## config.mk

```make
export PLATFORM = asap7
export DESIGN_NAME = mac_rr_scheduler
export DESIGN_NICKNAME = d
export VERILOG_FILES = /design/src/rtl/mac_rr_scheduler.sv
export SDC_FILE = /design/constraint.sdc
export NUM_CORES = 1
export LEC_CHECK = 0
export BUFFER_PORTS_ARGS = -buffer_cell BUFx2_ASAP7_75t_R
export CAP_MARGIN = 20
export CORE_UTILIZATION = 45
export CORNER = BC
export DETAILED_ROUTE_END_ITERATION = 16
export HOLD_SLACK_MARGIN = 2.0
export PLACE_DENSITY = 0.8
export SLEW_MARGIN = 20
export SYNTH_ARGS = -nofsm -noshare
export SYNTH_HDL_FRONTEND = slang
export SYNTH_SLANG_ARGS = --single-unit
export TNS_END_PERCENT = 5
```

## constraint.sdc

```tcl
# times in ps, capacitances in fF
create_clock -name clk -period 190 [get_ports clk]
set_input_delay 28.5 -clock clk [delete_from_list [all_inputs] [get_ports clk]]
set_output_delay 28.5 -clock clk [all_outputs]
set_load 2 [all_outputs]
```

## src/rtl/mac_rr_scheduler.sv

```systemverilog
// mac_rr_scheduler
// Shares one serial shift-add multiplier between NREQ requesters. A
// round-robin arbiter picks a requester in IDLE, its operands are latched and
// held for the whole operation, the multiplier is started with a one-cycle
// pulse, and the product (or a watchdog error) is returned tagged with the
// requester ID. Only one operation is in flight at a time.
//
// Handshake semantics (both channels): a transfer happens on the rising clock
// edge where valid and ready are both 1. The request side is sampled only in
// IDLE, where req_ready is a one-hot grant. The response side holds rsp_valid,
// rsp_id, rsp_data and rsp_err stable from the cycle rsp_valid rises until the
// transfer edge, independent of rsp_ready.

module mac_rr_scheduler #(
    parameter int SIZE    = 8,
    parameter int NREQ    = 4,
    parameter int TIMEOUT = 64,
    parameter int IDW     = $clog2(NREQ)
) (
    input  logic                 clk,
    input  logic                 reset_n,
    input  logic [NREQ-1:0]      req_valid,
    input  logic [NREQ*SIZE-1:0] req_a,
    input  logic [NREQ*SIZE-1:0] req_b,
    output logic [NREQ-1:0]      req_ready,
    output logic                 mul_start,
    output logic [SIZE-1:0]      mul_a,
    output logic [SIZE-1:0]      mul_b,
    input  logic                 mul_done,
    input  logic [2*SIZE-1:0]    mul_out,
    output logic                 rsp_valid,
    input  logic                 rsp_ready,
    output logic [IDW-1:0]       rsp_id,
    output logic [2*SIZE-1:0]    rsp_data,
    output logic                 rsp_err,
    output logic                 busy
);

    // Watchdog only has to count up to TIMEOUT-1.
    localparam int WDW = $clog2(TIMEOUT);

    typedef enum logic [1:0] {
        IDLE  = 2'd0,
        START = 2'd1,
        WAIT  = 2'd2,
        RESP  = 2'd3
    } state_t;

    state_t          state;
    state_t          state_nxt;
    logic [IDW-1:0]  ptr;
    logic [WDW-1:0]  wd_cnt;

    logic            any_valid;
    logic [IDW-1:0]  win;
    logic            accept;
    logic            done_hit;
    logic            timeout_hit;

    // Per-requester operand views of the flat input buses.
    logic [SIZE-1:0] a_arr [NREQ];
    logic [SIZE-1:0] b_arr [NREQ];

    for (genvar g = 0; g < NREQ; g++) begin : g_slice
        assign a_arr[g] = req_a[g*SIZE +: SIZE];
        assign b_arr[g] = req_b[g*SIZE +: SIZE];
    end

    // Round-robin winner: first valid requester scanning ptr, ptr+1, ... mod NREQ.
    always_comb begin
        logic [IDW:0] idx;
        any_valid = 1'b0;
        win       = '0;
        idx       = '0;
        for (int k = 0; k < NREQ; k++) begin
            idx = {1'b0, ptr} + (IDW+1)'(k);
            if (idx >= (IDW+1)'(NREQ)) begin
                idx = idx - (IDW+1)'(NREQ);
            end
            if (!any_valid && req_valid[idx[IDW-1:0]]) begin
                any_valid = 1'b1;
                win       = idx[IDW-1:0];
            end
        end
    end

    // State register.
    always_ff @(posedge clk or negedge reset_n) begin
        if (!reset_n) begin
            state <= IDLE;
        end else begin
            state <= state_nxt;
        end
    end

    // Next-state and control outputs. req_ready is also gated by reset_n so
    // the grant drops the instant reset is asserted.
    always_comb begin
        state_nxt   = state;
        req_ready   = '0;
        mul_start   = 1'b0;
        rsp_valid   = 1'b0;
        accept      = 1'b0;
        done_hit    = 1'b0;
        timeout_hit = 1'b0;
        case (state)
            IDLE: begin
                if (any_valid && reset_n) begin
                    req_ready[win] = 1'b1;
                    accept         = 1'b1;
                    state_nxt      = START;
                end
            end
            START: begin
                mul_start = 1'b1;
                state_nxt = WAIT;
            end
            WAIT: begin
                // A done arriving in the timeout cycle still delivers the product.
                if (mul_done) begin
                    done_hit  = 1'b1;
                    state_nxt = RESP;
                end else if (wd_cnt == WDW'(TIMEOUT-1)) begin
                    timeout_hit = 1'b1;
                    state_nxt   = RESP;
                end
            end
            RESP: begin
                rsp_valid = 1'b1;
                if (rsp_ready) begin
                    state_nxt = IDLE;
                end
            end
            default: state_nxt = IDLE;
        endcase
    end

    assign busy = (state != IDLE);

    // Datapath: operand capture, pointer advance, watchdog, response capture.
    always_ff @(posedge clk or negedge reset_n) begin
        if (!reset_n) begin
            ptr      <= '0;
            mul_a    <= '0;
            mul_b    <= '0;
            rsp_id   <= '0;
            rsp_data <= '0;
            rsp_err  <= 1'b0;
            wd_cnt   <= '0;
        end else begin
            if (accept) begin
                mul_a  <= a_arr[win];
                mul_b  <= b_arr[win];
                rsp_id <= win;
                ptr    <= (win == IDW'(NREQ-1)) ? '0 : win + 1'b1;
            end
            if (state == START) begin
                wd_cnt <= '0;
            end else if (state == WAIT) begin
                wd_cnt <= wd_cnt + 1'b1;
            end
            if (done_hit) begin
                rsp_data <= mul_out;
                rsp_err  <= 1'b0;
            end else if (timeout_hit) begin
                rsp_data <= '0;
                rsp_err  <= 1'b1;
            end
        end
    end

endmodule

```

==> results.md, run 1 <==
GRT:
- The total grt overflow is 0.
- The first-pass GRT wire length is roughly 1.5 mm.
- For this run, the total global-route usage over all layers was measured as 0.0936.
- The largest net degree at the start of global routing is between 40 and 50.
- The via count of the first global-routing pass is approximately 3400.

Logic synthesis:
- The share of the Yosys chip area taken by registers is 0.442.
- The dominant synthesized flop cell is DFFASRHQNx1.
- The commonest cells after synthesis are 55 x AND2x2, 50 x INVx1, 45 x DFFASRHQNx1.
- The share of synthesized area in the top cell type comes to 0.442.
- The post-synthesis register bit count is 45.
- The count of different cell masters after synthesis is 28.
- For this run, the number of Yosys warnings is 1.
- The top cell type by total area after synthesis is DFFASRHQNx1.
- The average instance in the mapped netlist occupies 0.135 um^2.
- The mapped netlist covers 38.6 um^2.
- The library cell with the highest instance count after synthesis is AND2x2.
- The fraction of registers with async set or reset after synthesis is 1.00.
- In the post-synthesis netlist, the biggest area contributors are DFFASRHQNx1 44%, AND2x2 12%, AO221x1 6.4%, AO21x1 6.1%, INVx1 5.7%.
- The synthesized instance count is approximately 290.

Power and ir drop:
- Across the VDD grid, the largest voltage drop is 8080 uV.
- The analysis attributes to cell leakage a power of about 28 nW.
- The total power divided by cell area is around 35000 nW/um^2.

Final layout:
- Summing all multi-input logic gate instances after layout gives between 15 and 20 um^2.
- 0 antenna diodes ended up in the layout.
- The finished cells cover 55.5 um^2.
- The utilization after layout is 0.655.
- The sequential cell area is 17.1 um^2.
- After filler insertion, the fill cell instance count of the layout stands at 486.
- At the end of the flow, the number of nets in the layout was ~580.
- From synthesis to final layout, the design area changed by 43.8%.
- The fraction of final layout cells sized beyond drive strength 1 is 0.538.

STA:
- Static timing analysis puts the maximum clock frequency at roughly 4.4 GHz.
- On the final layout, the worst hold slack is between 4 and 5 ps.
- For the final routed database, the setup TNS stands at -381 ps.
- The relative max-transition margin is 0.693.
- The final hold violation count is 0.
- The transition at the pin with the smallest max-transition slack is 98.4 ps.
- Setup repair after global routing could not meet its margin everywhere.
- The final critical-path share of the clock period is 1.20.
- The minimum clock period is around 230 ps.
- Across the routed clock network, the largest skew measured is around 5.6 ps.
- The final-report max-slew violation count is 0.
- Setup violations remaining at the end of the flow were counted as 24.
- In the post-route analysis, the smallest setup slack over all paths is -37.9 ps.

Detailed routing:
- The number of DRC markers after the initial detailed-route iteration is between 100 and 150.
- The number of remaining DRC errors is 0.
- The detailed router placed ~3400 vias in this run.
- For this run, the detailed router's first-pass iteration total came to 4.
- Wires add up to 948 um.
- The average wire per cell in the routed design is ~1.7 um.
- In the routed layout, each cell is associated on average with a via count of slightly above 6.
- The detail route stage leaves a number of antenna-violating nets equal to 0.

Placement:
- At the end of routability-driven placement, the weighted congestion stood at ~0.54.
- The HPWL after detailed placement is approximately 730 um.
- In this run the tool buffered the top-level ports with about 130 buffer cells.
- The total cell area at the placement stage is approximately 52 um^2.
- At the placement stage, the worst setup path has a slack of -6.47 ps.

Clocking:
- The TritonCTS clock tree is done.
- The worst-skew pair later-pin latency is about 43 ps.
- In this run the clock root is driven by a BUFx2.
- The number of H-tree branching levels is 2.
- The clock slew at the register clock pins of the worst setup and hold paths is ~34 ps.
- The sink count of the clock tree is 45.
- The clock passes through at most 2 buffers.
- Counting the buffers created by CTS gives 5.

Die:
- 130 I/O pins were placed.
- For this configuration, the core starts out at a cell density of 0.455.
- In this run the core area contains 34 standard-cell rows.
- The total area inside the core boundary comes to 84.8 um^2.
- From left edge to right edge, the die measures between 10 and 15 um.
- The floorplan step defined a die boundary enclosing between 100 and 150 um^2.
- The vertical extent of the die is approximately 11 um.

Setup path:
- STA puts the critical path data required time at 162 ps.
- For the worst setup path, the data arrival time is about 200 ps.
- The beginning of the critical path is ptr[1]$_DFFE_PN0P_.
- Walking the worst path, the cells encountered are INVx1, AO21x1, AO221x1, BUFx6f, AND3x1, BUFx3.
- The standard cell with the maximum stage delay on the critical path is DFFASRHQNx1.
- STA classifies the critical path startpoint as a flop.
- Of all nets on the critical path, the largest fanout is 4.
- STA classifies the critical path endpoint as an output port.
- The path type of the worst setup path is reg2out.
- The startpoint of the worst-slack reg-to-reg timing path is ptr[1]$_DFFE_PN0P_.
- For this run, the slowest stage of the critical path takes 49 ps.
- The count of buffering cells on the critical path with inverters included is 3.
- On the critical path the largest part of the delay comes from flip-flops.

Run:
- The number of violations of the max-capacitance limit is 0.

Worst hold path:
- The critical hold path startpoint is mul_out[3].
- The path class of the tightest hold or removal check is in2reg.

Run status:
- The run finished, with violations left.
- The final reports fail on negative setup slack.
[area by class of cell]
type | instances | share of cell area
multi-input cells | 174 | 0.326
flip-flops and latches | 45 | 0.307
repair buffers | 174 | 0.245
inverters | 50 | 0.0396
well taps | 68 | 0.0357
tie cells | 45 | 0.0354
clock buffers | 6 | 0.00788
clock inverters | 2 | 0.00315
[metal layers]
| layer | vias up | global-route usage | wire length [um] |
|---|---|---|---|
| M2 | 1769 | 0.192 | 319 |
| M1 | 1337 | - | - |
| M3 | 235 | 0.185 | 446 |
| M4 | 79 | 0.0391 | 109 |
| M7 | - | 0 | 0 |
| M5 | 0 | 0.0449 | 73 |
| M6 | 0 | 0 | 0 |
[flip-flops by register name, summed over array words and instances, names as in the netlist]
| signal | count |
|---|---|
| state | 2 |
| mul_a | 8 |
| mul_b | 8 |
| rsp_err | 1 |
| rsp_data | 16 |
| wd_cnt | 6 |
| ptr | 2 |
| rsp_id | 2 |
[logic make-up after synthesis]
family	Yosys count	synth area share
AO/OA/AOI/OAI	92	0.272
XOR/XNOR	2	0.00831
buffers and inverters	65	0.0895
AND/OR/NAND/NOR	80	0.187
other	1	0.00113
flip-flops	45	0.442
[power by group]
group          total (mW)  leakage (nW)  switching [mW]  internal (mW)
logic                1.16          22.9           0.548          0.608
clock network       0.171         0.391           0.122         0.0498
registers           0.632          5.07          0.0695          0.562
[what timing repair did]
item                                    in CTS  in global routing
endpoints found under the setup margin      23                 38
hold buffers                                17                  0
setup buffers                                9                  0
endpoints found under the hold margin       17                  0
resized for setup                           16                  1
pin swaps                                    5                  0
cloned                                       1                  0
[worst min-delay path, cell delays in order]
cell    delay [ps]
BUFx2           10
BUFx2           12
AO22x1          13
[cells in the final DEF, fill, tap and decap left out, drive strengths merged, types with 4 or more instances in the layout]
cell | synthesis | routed
AO21 | 27 | 27
AO22 | 16 | 16
BUF | 15 | 180
TIEHI | 1 | 45
AND3 | 8 | 8
NOR2 | 4 | 4
OR4 | 4 | 4
INV | 50 | 52
AO221 | 17 | 17
DFFASRHQN | 45 | 45
AND2 | 55 | 55
OA21 | 19 | 19
NAND2 | 5 | 5
[path summary, 6_finish.rpt]
kind / to / cells past startpoint / slack, ps
worst max-delay path: req_ready[2] / 6 / -38
worst min-delay path: rsp_data[3]$_DFFE_PN0P_ / 3 / 5
worst max register to register: mul_b[1]$_DFFE_PN0P_ / 8 / -20
worst min register to register: rsp_id[0]$_DFFE_PN0P_ / 1 / 38
max in group asynchronous: mul_b[1]$_DFFE_PN0P_ / 2 / 153
min in group asynchronous: rsp_data[3]$_DFFE_PN0P_ / 2 / 8
[through the flow]
step | power [mW] | cells
finish | 1.96 | 564
global route | 2.03 | 564
CTS | 1.97 | 564
detailed placement | 1.72 | 529
global placement | 1.71 | 529
floorplan | 1.42 | 329
Power figures use the tool's default switching activity.
==> run 2, diff against run 1 <==
Settings changed: CORE_ASPECT_RATIO from default to 1.25.
==> results.md, run 2 (same netlist as run 1, synthesis figures left out) <==
Run status:
- The run finished, with violations left.
- The checks that failed: negative setup slack.

Detailed routing:
- The average wire per cell in the routed design is 1.69 um (+0.64%).
- The number of DRC markers after the initial detailed-route iteration is 69 (-32%).
- The number of detailed-route iterations in the first pass is 4 (unchanged).
- The number of remaining DRC errors is 0 (unchanged).
- The via density per instance is 5.98 (-1.4%).
- The overall routed net length is 971 um (+2.4%).
- The post-detailed-route count of antenna-violating nets is 0 (unchanged).
- The vias after detailed routing was 3431 (+0.32%).

Setup path:
- The data arrival time of the critical path is 197 ps (-2 ps).
- The setup path with the least slack is of type reg2out.
- The slack of the worst reg-to-reg path was -13 ps (+7 ps).
- The required time of the critical path is 162 ps (about the same).
- The maximum fanout along the worst path came to 4 (unchanged).
- STA classifies the critical path endpoint as an output port.
- The critical path startpoint category is a flop.

STA:
- The worst clock skew came to 3.91 ps (-1.67 ps).
- The worst-case setup margin in the final layout is -35.8 ps (+2.08 ps).
- The transition at the pin with the smallest max-transition slack was 98.4 ps (+0.0629 ps).
- Setup repair after global routing could not meet its margin everywhere.
- The final setup violation count is 22 (-8.3%).
- The final-report max-slew violation count was 0 (unchanged).
- The final critical-path share of the clock period is 1.19 (-0.0110).
- The minimum clock period is 226 ps (-2.08 ps).
- The relative max-transition margin is 0.692 (about the same).
- The fmax is 4.43 GHz (+0.92%).
- The final hold violation count came to 0 (unchanged).

Power and ir drop:
- The total power divided by cell area is 36300 nW/um^2 (+2.8%).
- The static leakage power came to 29.0 nW (+2.1%).
- The maximum vdd ir drop came to 9400 uV (+16%).

Clocking:
- The root buffer cell is BUFx2.
- The number of H-tree branching levels is 2 (unchanged).
- The worst-skew pair later-pin latency is 41 ps (about the same).
- The TritonCTS clock tree is done.
- The sink count of the clock tree came to 45 (unchanged).
- The clock slew at the register clock pins of the worst setup and hold paths is 30 ps (-4 ps).
- The maximum count of clock buffers along a single path was 2 (unchanged).
- The clock buffer count from CTS was 5 (unchanged).

Final layout:
- The utilization after layout was 0.669 (+0.0142).
- The fraction of final layout cells sized beyond drive strength 1 is 0.540 (+0.00185).
- The total of fill cells in the finished design is 464 (-4.5%).
- The antenna diode count came to 0 (unchanged).
- The count of nets after finishing is 585 (+0.34%).
- The number of flip-flops under the largest register name is 16 (unchanged).
- The largest registers in the layout are rsp_data x16, mul_a x8, mul_b x8.
- The library cell used most frequently in the layout, excluding fill and tap cells, is BUFx2.
- The post-route cell area is 56.4 um^2 (+1.5%).
- In the layout the commonest cells are 147 x BUFx2, 54 x AND2x2, 49 x INVx1.
- The growth of design area from synthesis to finish is 46.0%.
- The register name with the most flops is rsp_data.

Placement:
- The worst slack after detailed placement is 0.578 ps (+7.04 ps).
- The quantity of I/O buffers inserted on ports is 129 (unchanged).
- The weighted congestion reported at the end of routability-driven placement is 0.542 (+0.86%).
- The total cell area at the placement stage is 52.8 um^2 (+0.89%).
- The detailed placement HPWL is 743 um (+1.4%).

Die:
- The width of the chip is 10.3 um (-8.7%).
- The overall die area is 127 um^2 (+0.18%).
- The initial standard-cell utilization of the core is 0.458 (+0.00300).
- The core region area is 84.2 um^2 (-0.65%).
- The number of placement rows came to 38 (+12%).
- The vertical extent of the die was 12.4 um (+9.7%).
- The I/O pin total was 130 (unchanged).

GRT:
- The largest net degree at the start of global routing is 46 (unchanged).
- The global-route track usage on M4 is 0.0268 (-0.0122).
- The busiest layer in global routing is M3.
- The overall global routing resource usage came to 0.0937 (+0.0000964).
- The global routing usage on M2 is 0.166 (-0.0259).
- The M3 global-route usage is 0.208 (+0.0225).
- The via count of the first global-routing pass is 3559 (+3.5%).
- The first-pass GRT wire length is 1.55 mm (+2.3%).
- The total grt overflow came to 0 (unchanged).

Run:
- The number of violations of the max-capacitance limit is 0 (unchanged).

Worst hold path:
- The tightest min-delay check is of the in2reg type.
run 2: cell types whose count changed in the layout (fill, tap and decap cells not counted), sizes merged:
cell	before	now
BUF	180	184
INV	52	50
run 2: where the power goes:
group | switching, mW | leakage [nW] | internal [mW]
combinational | 0.556 | 23.1 | 0.624
clock | 0.115 | 0.750 | 0.119
sequential | 0.0691 | 5.07 | 0.562
total | 0.740 | 29.0 | 1.30
run 2: layout make-up:
type                    instances  area (um^2)  area share
repair buffers                176         13.9       0.246
multi-input cells             174         18.1       0.322
inverters                      50         2.20      0.0391
clock buffers                   8        0.948      0.0168
tie cells                      45         1.97      0.0349
well taps                      76         2.22      0.0393
flip-flops and latches         45         17.1       0.303
run 2: worst paths after layout:
path,cells past startpoint,from,to
min in group asynchronous,2,reset_n,wd_cnt[1]$_DFFE_PN0P_
min reg2reg,1,rsp_id[0]$_DFFE_PN0P_,rsp_id[0]$_DFFE_PN0P_
min,3,mul_out[5],rsp_data[5]$_DFFE_PN0P_
max in group asynchronous,2,reset_n,rsp_id[0]$_DFFE_PN0P_
max reg2reg,8,ptr[1]$_DFFE_PN0P_,mul_a[2]$_DFFE_PN0P_
max,6,ptr[1]$_DFFE_PN0P_,req_ready[0]
run 2: layer usage:
layer	part of all wire	wire length, um	up-vias
M6	0	0	0
M7	0	0	-
M5	0.11	104	0
M1	-	-	1341
M4	0.076	74	97
M3	0.51	500	226
M2	0.30	291	1767
run 2: timing repair:
| action | CTS | global route |
|---|---|---|
| setup endpoints to repair | 16 | 30 |
| pin swaps | 5 | 1 |
| hold endpoints to repair | 16 | 1 |
| gates resized for setup | 14 | 5 |
| hold buffers | 16 | 1 |
| setup buffers | 8 | 0 |
| cloned | 2 | 0 |
run 2: through the flow:
step	TNS (ps)	instances	hold slack (ps)	total power, mW
CTS	-332	573	2.16	2.04
finish	-324	574	7.08	2.04
detailed placement	0	539	38.8	1.74
floorplan	-58.7	329	11.6	1.42
global placement	0	539	38.4	1.72
global route	-479	574	3.85	2.12
run 2: worst max-delay path, stage by stage, from the launching register on:
cell and delay (ps):
DFFASRHQNx1 50, AND2x2 20, AO21x1 18, AO221x1 27
BUFx6f 16, AND2x4 14, BUFx6f 11
==> run 3, diff against run 2 <==
Settings changed: CORE_UTILIZATION 45 to 49, PLACE_DENSITY 0.8 to 0.82.
Clock period 190 ps to 250 ps, I/O delays scaled along.
==> results.md, run 3 (same netlist as run 1, synthesis figures left out) <==
Run status:
- The flow ran to the end, and the final reports show no timing, DRC or antenna violations.

STA:
- The transition at the pin with the smallest max-transition slack is 113 ps (+15.0 ps).
- The final-report max-slew violation count is 0 (unchanged).
- In the finished design, the share of the clock period the worst path needs comes to 0.993.
- The final hold violation count is 0 (unchanged).
- The relative max-transition margin is 0.646 (-0.0467).
- The setup total negative slack was 0 ps (+324 ps).
- The worst clock skew is 3.74 ps (-0.170 ps).
- Timing would allow up to 4.03 GHz.
- The worst-case setup margin in the final layout is 1.83 ps (+37.6 ps).
- The minimum clock period is between 200 and 250 ps.
- Setup repair after global routing could not meet its margin everywhere.
- The final setup violation count is 0 (-100%).
- The worst hold-check slack is 4.96 ps (-2.11 ps).

Placement:
- The detailed placement HPWL was 722 um (-2.9%).
- The number of placed cells counting well taps was 521 (-3.3%).
- The quantity of I/O buffers inserted on ports came to 129 (unchanged).
- The worst slack after detailed placement is 35.2 ps (+34.6 ps).
- The weighted congestion reported at the end of routability-driven placement is 0.554 (+2.2%).
- The total cell area at the placement stage is 51.4 um^2 (-2.8%).

Detailed routing:
- The wire length on M2 is 319 um (+9.6%).
- The vias after detailed routing is 3316 (-3.4%).
- The length of routed M4 wiring is 129 um (+74%).
- The number of DRC markers after the initial detailed-route iteration is 45 (-35%).
- The number of detailed-route iterations in the first pass is 4 (unchanged).
- The number of remaining DRC errors is 0 (unchanged).
- The post-detailed-route count of antenna-violating nets is 0 (unchanged).
- The via density per instance is 6.05 (+1.2%).
- The overall routed net length is 950 um (-2.2%).
- The routed wire length on M3 is 450 um (-10%).
- The average wire per cell in the routed design is 1.73 um (+2.5%).

Worst hold path:
- The min-delay analysis places its worst path in the category in2reg.
- The sink of the worst hold path is rsp_data[12]$_DFFE_PN0P_.
- The worst hold path cell count is 2 (-1).
- The critical hold path startpoint is mul_out[12].

Final layout:
- The most common cell after layout, fill and taps aside is BUFx2.
- The growth of design area from synthesis to finish is 40.2%.
- The number of flip-flops under the largest register name was 16 (unchanged).
- In the layout the commonest cells are 134 x BUFx2, 54 x AND2x2, 49 x INVx1.
- The count of nets after finishing is 564 (-3.6%).
- The fraction of final layout cells sized beyond drive strength 1 is 0.517 (-0.0234).
- The non-filler instance count after layout is 548 (-4.5%).
- The post-route cell area is 54.1 um^2 (-4.0%).
- The register name with the most flops is rsp_data.
- The antenna diode count is 0 (unchanged).
- The largest registers in the layout are rsp_data x16, mul_a x8, mul_b x8.

GRT:
- The overall global routing resource usage was 0.0927 (-0.000955).
- The first-pass GRT wire length was 1.42 mm (-8.1%).
- The total grt overflow is 0 (unchanged).
- The via count of the first global-routing pass is 3145 (-12%).
- The largest net degree at the start of global routing came to 46 (unchanged).

Die:
- The number of placement rows is 36 (-5.3%).
- The I/O pin total is 130 (unchanged).
- The initial standard-cell utilization of the core is 0.504 (+0.0454).
- The vertical extent of the die was 11.9 um (-3.5%).
- The core region area was 76.6 um^2 (-9.0%).
- The overall die area is 119 um^2 (-6.7%).
- The width of the chip is 9.94 um (-3.4%).

Clocking:
- The worst-skew pair later-pin latency came to 40 ps (about the same).
- The number of H-tree branching levels is 2 (unchanged).
- The root buffer cell is BUFx2.
- The sink count of the clock tree came to 45 (unchanged).
- The clock slew at the register clock pins of the worst setup and hold paths was 30 ps (about the same).
- The maximum count of clock buffers along a single path is 2 (unchanged).
- The TritonCTS clock tree is done.
- The clock buffer count from CTS is 5 (unchanged).

Setup path:
- The path type of the worst setup path is reg2out.
- The count of cells along the worst register-to-register path is 9 (+1).
- The required time of the critical path was 213 ps (+51 ps).
- The critical path capture point type is an output port.
- The slack of the worst reg-to-reg path is 27 ps (+40 ps).
- The data arrival time of the critical path is 211 ps (+13 ps).
- The maximum fanout along the worst path is 6 (+2).
- The critical path startpoint category is a flop.
- The startpoint of the worst-slack reg-to-reg timing path is ptr[1]$_DFFE_PN0P_.
- The worst reg2reg path endpoint is mul_b[7]$_DFFE_PN0P_.

Power and ir drop:
- The total power divided by cell area is 27200 nW/um^2 (-25%).
- The maximum vdd ir drop is 6510 uV (-31%).
- The static leakage power came to 27.3 nW (-5.9%).

Run:
- The number of violations of the max-capacitance limit is 0 (unchanged).
==> run 3: critical path, cell delays in order, from the launching register on <==
cell and delay (ps):
DFFASRHQNx1 53, AND2x2 21, AO21x1 18, AO221x1 29, BUFx10 21, AND2x4 14
BUFx6f 12
==> run 3: through the flow <==
step           power [mW]  utilization
5_1_grt              1.53        0.706
3_5_place_dp         1.27        0.670
2_1_floorplan        1.08            -
6_report             1.47        0.706
3_3_place_gp         1.25        0.670
4_1_cts              1.42        0.682
==> run 3: layout make-up <==
type | count | area [um^2]
Clock buffer | 6 | 0.598
Clock inverter | 1 | 0.0729
Fill cell | 446 | 22.5
Inverter | 50 | 2.20
Multi-Input combinational cell | 174 | 18.1
Sequential cell | 45 | 17.1
Tap cell | 72 | 2.10
Tie cell | 45 | 1.97
Timing Repair Buffer | 155 | 12.0
==> run 3: timing repair <==
item,in CTS,in global routing
setup buffers,1,13
cloned,0,3
endpoints found under the hold margin,0,3
resized for setup,5,8
pin swaps,1,3
hold buffers,0,3
endpoints found under the setup margin,4,4
==> run 3: worst max path at each step <==
stage / to / from / slack [ps]
after floorplan: req_ready[0] / ptr[1]$_DFFE_PN0P_ / 52
after global placement: req_ready[1] / ptr[1]$_DFFE_PN0P_ / 39
after detailed placement: req_ready[1] / ptr[1]$_DFFE_PN0P_ / 35
after CTS: req_ready[0] / ptr[1]$_DFFE_PN0P_ / 0.4
after global routing: req_ready[2] / ptr[1]$_DFFE_PN0P_ / -6
final: req_ready[0] / ptr[1]$_DFFE_PN0P_ / 2
==> run 3: where the power goes <==
group          switching, mW  total (mW)  internal [mW]
Combinational          0.392       0.832          0.440
Sequential            0.0717       0.499          0.428
Clock                 0.0860       0.143         0.0567
Total                  0.550        1.47          0.924
==> run 3: layer usage <==
metal	vias up	track usage	share of wire
M7	-	0	0
M6	0	0	0
M5	0	0.0291	0.054
M4	59	0.0499	0.14
M3	243	0.187	0.47
M2	1716	0.189	0.34
M1	1298	-	-
